--- config.mk ---
export PLATFORM = ihp-sg13g2
export DESIGN_NAME = epoca_treino
export DESIGN_NICKNAME = d
export VERILOG_FILES = /design/src/rtl/epoca_treino.sv
export SDC_FILE = /design/constraint.sdc
export NUM_CORES = 2
export LEC_CHECK = 0
export BUFFER_PORTS_ARGS = -buffer_cell sg13g2_buf_2
export CORE_MARGIN = 24
export CORE_UTILIZATION = 55
export DETAILED_ROUTE_END_ITERATION = 6
export PLACE_DENSITY_LB_ADDON = 0.08
export SLEW_MARGIN = 20
export SYNTH_ARGS = -nofsm -noshare
export SYNTH_HDL_FRONTEND = slang
export SYNTH_SLANG_ARGS = --single-unit
--- constraint.sdc ---
create_clock -name clk -period 37.2 [get_ports clk]
set_input_delay 3.72 -clock clk [delete_from_list [all_inputs] [get_ports clk]]
set_output_delay 3.72 -clock clk [all_outputs]
set_load 0.1 [all_outputs]
--- src/rtl/epoca_treino.sv ---
// rtl/epoca_treino.sv - one FP16 perceptron training step (2 inputs + bias, delta rule)
// Contains the FP16 multiply and add/subtract units used by the top-level datapath.

module fp16_mul (
    input  logic [15:0] a,
    input  logic [15:0] b,
    output logic [15:0] y
);
    logic              sa, sb, sy;
    logic [4:0]        ea, eb;
    logic [9:0]        fa, fb, mant;
    logic              a_nan, b_nan, a_inf, b_inf, a_zero, b_zero;
    logic              g, st, rnd;
    logic [21:0]       prod;
    logic [10:0]       mant_r;
    logic signed [7:0] exp_r;

    always_comb begin
        sa     = a[15];
        ea     = a[14:10];
        fa     = a[9:0];
        sb     = b[15];
        eb     = b[14:10];
        fb     = b[9:0];
        sy     = sa ^ sb;
        a_nan  = (ea == 5'h1f) && (fa != 10'h000);
        b_nan  = (eb == 5'h1f) && (fb != 10'h000);
        a_inf  = (ea == 5'h1f) && (fa == 10'h000);
        b_inf  = (eb == 5'h1f) && (fb == 10'h000);
        a_zero = (ea == 5'h00);
        b_zero = (eb == 5'h00);

        prod = {11'd0, 1'b1, fa} * {11'd0, 1'b1, fb};
        if (prod[21]) begin
            mant  = prod[20:11];
            g     = prod[10];
            st    = |prod[9:0];
            exp_r = $signed({3'b000, ea}) + $signed({3'b000, eb}) - 8'sd14;
        end else begin
            mant  = prod[19:10];
            g     = prod[9];
            st    = |prod[8:0];
            exp_r = $signed({3'b000, ea}) + $signed({3'b000, eb}) - 8'sd15;
        end
        rnd    = g & (st | mant[0]);
        mant_r = {1'b0, mant} + {10'd0, rnd};
        if (mant_r[10]) begin
            exp_r = exp_r + 8'sd1;
        end

        if (a_nan || b_nan || (a_inf && b_zero) || (a_zero && b_inf)) begin
            y = 16'h7E00;
        end else if (a_inf || b_inf) begin
            y = {sy, 5'h1f, 10'h000};
        end else if (a_zero || b_zero) begin
            y = 16'h0000;
        end else if (exp_r >= 8'sd31) begin
            y = {sy, 5'h1f, 10'h000};
        end else if (exp_r <= 8'sd0) begin
            y = {sy, 15'h0000};
        end else begin
            y = {sy, exp_r[4:0], mant_r[9:0]};
        end
    end
endmodule

module fp16_add (
    input  logic [15:0] a,
    input  logic [15:0] b,
    input  logic        sub,
    output logic [15:0] y
);
    logic              sa, sb, sl, ss, eff_sub, cancel, sticky, g, st, rnd;
    logic              a_nan, b_nan, a_inf, b_inf, a_zero, b_zero;
    logic [4:0]        ea, eb, el, es, dexp;
    logic [9:0]        fa, fb, fl, fs, mant;
    logic [13:0]       ml, ms, ms_sh, diff, norm;
    logic [14:0]       sum;
    logic [3:0]        lz;
    logic [10:0]       mant_r;
    logic signed [7:0] exp_n;

    always_comb begin
        sa     = a[15];
        ea     = a[14:10];
        fa     = a[9:0];
        sb     = b[15] ^ sub;
        eb     = b[14:10];
        fb     = b[9:0];
        a_nan  = (ea == 5'h1f) && (fa != 10'h000);
        b_nan  = (eb == 5'h1f) && (fb != 10'h000);
        a_inf  = (ea == 5'h1f) && (fa == 10'h000);
        b_inf  = (eb == 5'h1f) && (fb == 10'h000);
        a_zero = (ea == 5'h00);
        b_zero = (eb == 5'h00);

        if ({ea, fa} >= {eb, fb}) begin
            sl = sa; el = ea; fl = fa;
            ss = sb; es = eb; fs = fb;
        end else begin
            sl = sb; el = eb; fl = fb;
            ss = sa; es = ea; fs = fa;
        end

        // Three extra bits act as guard/round/sticky for the aligned operand
        dexp   = el - es;
        ml     = {1'b1, fl, 3'b000};
        ms     = {1'b1, fs, 3'b000};
        sticky = 1'b0;
        if (dexp >= 5'd14) begin
            ms_sh = 14'd1;
        end else begin
            ms_sh  = ms >> dexp;
            sticky = |(ms & ((14'd1 << dexp) - 14'd1));
        end
        ms_sh[0] = ms_sh[0] | sticky;

        eff_sub = sl ^ ss;
        exp_n   = $signed({3'b000, el});
        sum     = {1'b0, ml} + {1'b0, ms_sh};
        diff    = ml - ms_sh;
        lz      = 4'd0;
        for (int i = 0; i < 14; i++) begin
            if (diff[i]) begin
                lz = 4'(13 - i);
            end
        end
        cancel = eff_sub && (diff == 14'd0);

        if (!eff_sub) begin
            if (sum[14]) begin
                norm  = sum[14:1] | {13'd0, sum[0]};
                exp_n = exp_n + 8'sd1;
            end else begin
                norm = sum[13:0];
            end
        end else begin
            norm  = diff << lz;
            exp_n = exp_n - $signed({4'b0000, lz});
        end

        mant   = norm[12:3];
        g      = norm[2];
        st     = |norm[1:0];
        rnd    = g & (st | mant[0]);
        mant_r = {1'b0, mant} + {10'd0, rnd};
        if (mant_r[10]) begin
            exp_n = exp_n + 8'sd1;
        end

        if (a_nan || b_nan || (a_inf && b_inf && (sa != sb))) begin
            y = 16'h7E00;
        end else if (a_inf) begin
            y = {sa, 5'h1f, 10'h000};
        end else if (b_inf) begin
            y = {sb, 5'h1f, 10'h000};
        end else if (a_zero && b_zero) begin
            y = {sa & sb, 15'h0000};
        end else if (a_zero) begin
            y = {sb, eb, fb};
        end else if (b_zero) begin
            y = {sa, ea, fa};
        end else if (cancel) begin
            y = 16'h0000;
        end else if (exp_n >= 8'sd31) begin
            y = {sl, 5'h1f, 10'h000};
        end else if (exp_n <= 8'sd0) begin
            y = {sl, 15'h0000};
        end else begin
            y = {sl, exp_n[4:0], mant_r[9:0]};
        end
    end
endmodule

module epoca_treino #(
    parameter int WIDTH = 16
) (
    input  logic             clk,
    input  logic             reset,
    input  logic [WIDTH-1:0] in1,
    input  logic [WIDTH-1:0] in2,
    input  logic [WIDTH-1:0] d,
    input  logic [WIDTH-1:0] u,
    input  logic [WIDTH-1:0] w0,
    input  logic [WIDTH-1:0] w1,
    input  logic [WIDTH-1:0] w2,
    output logic [WIDTH-1:0] result,
    output logic [WIDTH-1:0] w0_aux,
    output logic [WIDTH-1:0] w1_aux,
    output logic [WIDTH-1:0] w2_aux
);
    logic [15:0] p1, p2, s1, s, y, e, ue, t1, t2, w0_n, w1_n, w2_n;
    logic        s_pos, s_nan;
    logic [15:0] result_d, result_q, w0_aux_d, w0_aux_q;
    logic [15:0] w1_aux_d, w1_aux_q, w2_aux_d, w2_aux_q;

    fp16_mul u_mul_p1 (.a(w1), .b(in1), .y(p1));
    fp16_mul u_mul_p2 (.a(w2), .b(in2), .y(p2));
    fp16_add u_add_s1 (.a(w0), .b(p1), .sub(1'b0), .y(s1));
    fp16_add u_add_s  (.a(s1), .b(p2), .sub(1'b0), .y(s));

    // A NaN sum carries sign 0 but must not fire the neuron
    always_comb begin
        s_nan = (s[14:10] == 5'h1f) && (s[9:0] != 10'h000);
        s_pos = !s[15] && (s[14:0] != 15'h0000) && !s_nan;
        y     = s_pos ? 16'h3C00 : 16'h0000;
    end

    fp16_add u_add_e  (.a(d), .b(y), .sub(1'b1), .y(e));
    fp16_mul u_mul_ue (.a(u), .b(e), .y(ue));
    fp16_mul u_mul_t1 (.a(ue), .b(in1), .y(t1));
    fp16_mul u_mul_t2 (.a(ue), .b(in2), .y(t2));
    fp16_add u_add_w0 (.a(w0), .b(ue), .sub(1'b0), .y(w0_n));
    fp16_add u_add_w1 (.a(w1), .b(t1), .sub(1'b0), .y(w1_n));
    fp16_add u_add_w2 (.a(w2), .b(t2), .sub(1'b0), .y(w2_n));

    always_comb begin
        result_d = y;
        w0_aux_d = w0_n;
        w1_aux_d = w1_n;
        w2_aux_d = w2_n;
    end

    always_ff @(posedge clk or negedge reset) begin
        if (!reset) begin
            result_q <= 16'h0000;
            w0_aux_q <= 16'h0000;
            w1_aux_q <= 16'h0000;
            w2_aux_q <= 16'h0000;
        end else begin
            result_q <= result_d;
            w0_aux_q <= w0_aux_d;
            w1_aux_q <= w1_aux_d;
            w2_aux_q <= w2_aux_d;
        end
    end

    assign result = result_q;
    assign w0_aux = w0_aux_q;
    assign w1_aux = w1_aux_q;
    assign w2_aux = w2_aux_q;
endmodule

==> results_dict.tcl <==
set metrics [dict create \
    slowest_delay_ns 0.51 \
    timing.final.setup_violations 0 \
    finalCritPeriodShare 0.960 \
    chipWidth_um 590 \
    synth_comb_area_leader "simple AND/OR/NAND/NOR gates" \
    insertedDiodeCount 0 \
    ctsRootBufferMaster "sg13g2_buf_16" \
    synth_simple_gate_area_frac 0.357 \
    number_of_antenna_violations_at_the_first_check_in_global_routing 4 \
    detailroute.via_count 107869 \
    row_cnt 142 \
    die_height_um 590 \
    floorplan.die_area_sq_mm 0.348 \
    design.core.area_sq_mm 0.291 \
    synth_compound_gate_area_share 0.263 \
    pins_over_their_fanout_limit 0 \
    dominantRegCellSynth "sg13g2_dfrbpq_1" \
    tritoncts "built" \
    numCtsBuffers 9 \
    synth_cell_type_count 50 \
    numPlacedInstances 14468 \
    port_buffers 165 \
    clock_sink_count 49 \
    endpoint_kind "flip-flop" \
    arrival_ns 35.77 \
    yosys.area_share.xor_xnor 0.120 \
    final.hold.worst_slack_ns 3.75 \
    critical_path.slowest_cell "sg13g2_nand4_1" \
    worst_hold_check_path_type "in2async" \
    netlist_instances 15516 \
    muxShareOfSynthArea 0.0520 \
    drt-vias-per-instance 7.22 \
    run_status "complete, no violations" \
    final.fill_count 18814 \
    dr.first_iter.drc_count 9921 \
    crit_path_max_fanout 8 \
    crit_type "in2reg" \
    slew_headroom 0.328 \
    worst_pin_slew_ns 1.68 \
    hold_violations_final 0 \
    path_delay_family "simple AND/OR/NAND/NOR gates" \
    drt_pre_antenna_iters 5 \
    areaGrowthSynthToFinish_pct -7.84 \
    critical_path_required_time_ns 37.25 \
    slew_violations 0 \
    synth_area_per_cell_sq_um 10.4 \
    grt_overflow_total 0 \
    max_freq_mhz 28.0 \
    timing.critical_path.from_type "input port" \
    drt.antenna.violating_nets 0 \
    grt_pass1_vias 97215 \
    cts_htree_levels 3 \
    final_period_minus_worst_setup_slack_ns 35.72 \
    grt_usage 0.160 \
    grt_first_pass_wirelength_um 679000 \
    pin_count_of_the_biggest_net_entering_global_routing 9 \
    cts_buffer_depth 2 \
    synth-warning-count 1 \
    worstPathBufferInverterCount 52 \
    io_pins 178 \
    drc_errors 0 \
    dp_hpwl_um 384000 \
    path_clk_slew_ns 0.03 \
    tns_ns 0 \
    avgRoutedWirePerCell_um 30.7 \
    final_layout_size_suffix_gt1_frac 0.0580 \
    instances_no_fill 14938 \
    detail_route.wirelength_um 459000 \
    synth_seq_area_share 0.0149 \
    top_cell_by_count_worst_path "sg13g2_buf_1" \
    netlist_area_sq_mm 0.161 \
    initial_core_util 0.555 \
    last_weighted_congestion_value_of_the_routability_driven_placer 0.585 \
    synth.ff_latch_count 49 \
    drv_cap 0 \
    taps 0 \
    num-nets-final 15047 \
]
-- state kept, by name, indices dropped and copies added (netlist names) --
signal	flops
w2_aux	16
w0_aux	16
w1_aux	16
result	1
-- cell usage in the layout, fill, tap and decap left out, drive strengths merged, types with 121 or more instances in the layout --
master,Yosys,routed
and3,152,152
or2,290,290
nor4,202,202
and2,467,467
nand4,215,215
nand3,615,615
nand2b,368,368
a221oi,390,390
mux2,377,377
a22oi,307,307
a21o,492,492
a21oi,1322,1322
nor3,465,465
xor2,332,332
inv,617,624
nor2b,230,230
nand2,1700,1700
or3,121,121
buf,2436,1840
xnor2,1002,1002
nor2,1469,1469
o21ai,1608,1608
-- synthesized netlist by cell type, drive strengths merged, types with 120 or more instances --
master  number  area, sq um
a21o       492         6270
a21oi     1322        12500
a221oi     390         5660
a22oi      307         3330
and2       467         4240
and3       152         1930
buf       2436        27800
inv        617         3500
mux2       377         6860
nand2     1700        12500
nand2b     368         3380
nand3      615         5580
nand3b     120         1520
nand4      215         2340
nor2      1469        10800
nor2b      230         2090
nor3       465         4510
nor4       202         2620
o21ai     1608        14600
or2        290         2640
or3        121         1550
xnor2     1002        14500
xor2       332         4820
-- final timing paths --
kind	startpoint	end	slack [ns]	cells after the start
worst min-delay path	reset	w2_aux[9]	3.75	1
min in group clk	w2[15]	w2_aux[15]	3.79	3
max in group asynchronous	reset	w1_aux[3]	32.02	5
worst max-delay path	in1[3]	w1_aux[4]	1.48	209
-- metrics by stage --
stage | util | instance area [sq um] | worst slack, ns
2_1_floorplan | - | 162000 | 6.51
3_3_place_gp | 0.496 | 144000 | -1.23
3_5_place_dp | 0.496 | 144000 | -1.97
4_1_cts | 0.499 | 145000 | 0.0988
5_1_grt | 0.512 | 149000 | -0.314
6_report | 0.512 | 149000 | 1.48
-- final cells by class --
type,count,area (sq um),share of cell area
Multi-Input combinational cell,12413,128000,0.861
Timing Repair Buffer,1831,14200,0.0957
Inverter,617,3500,0.0235
Sequential cell,49,2400,0.0161
Clock buffer,9,408,0.00274
Tie cell,12,87.1,0.000585
Clock inverter,7,38.1,0.000256
-- per-layer routing --
| layer | vias to the layer above | wire, um | track usage |
|---|---|---|---|
| Metal5 | - | 3080 | 0.00177 |
| Metal4 | 247 | 49500 | 0.0198 |
| Metal3 | 6694 | 203000 | 0.257 |
| Metal2 | 49954 | 204000 | 0.374 |
| Metal1 | 50974 | - | - |
-- cells by family (layout without fill, tap and decap cells) --
kind of cell    count (synthesis)  count (layout)
compound gates               4119            4119
buf+inv                      3053            2464
simple gates                 6543            6543
mux                           417             417
other cells                     1              12
xor+xnor                     1334            1334
flops                          49              49
-- what timing repair did --
| action | in CTS | in global routing |
|---|---|---|
| pin swaps | 26 | 203 |
| resized for setup | 5 | 116 |
| hold buffers | 0 | 0 |
| setup buffers | 44 | 410 |
| endpoints found under the setup margin | 44 | 45 |
Power is not shown: default switching activity piles up to over one toggle a cycle in this logic, so the estimate is an artifact.
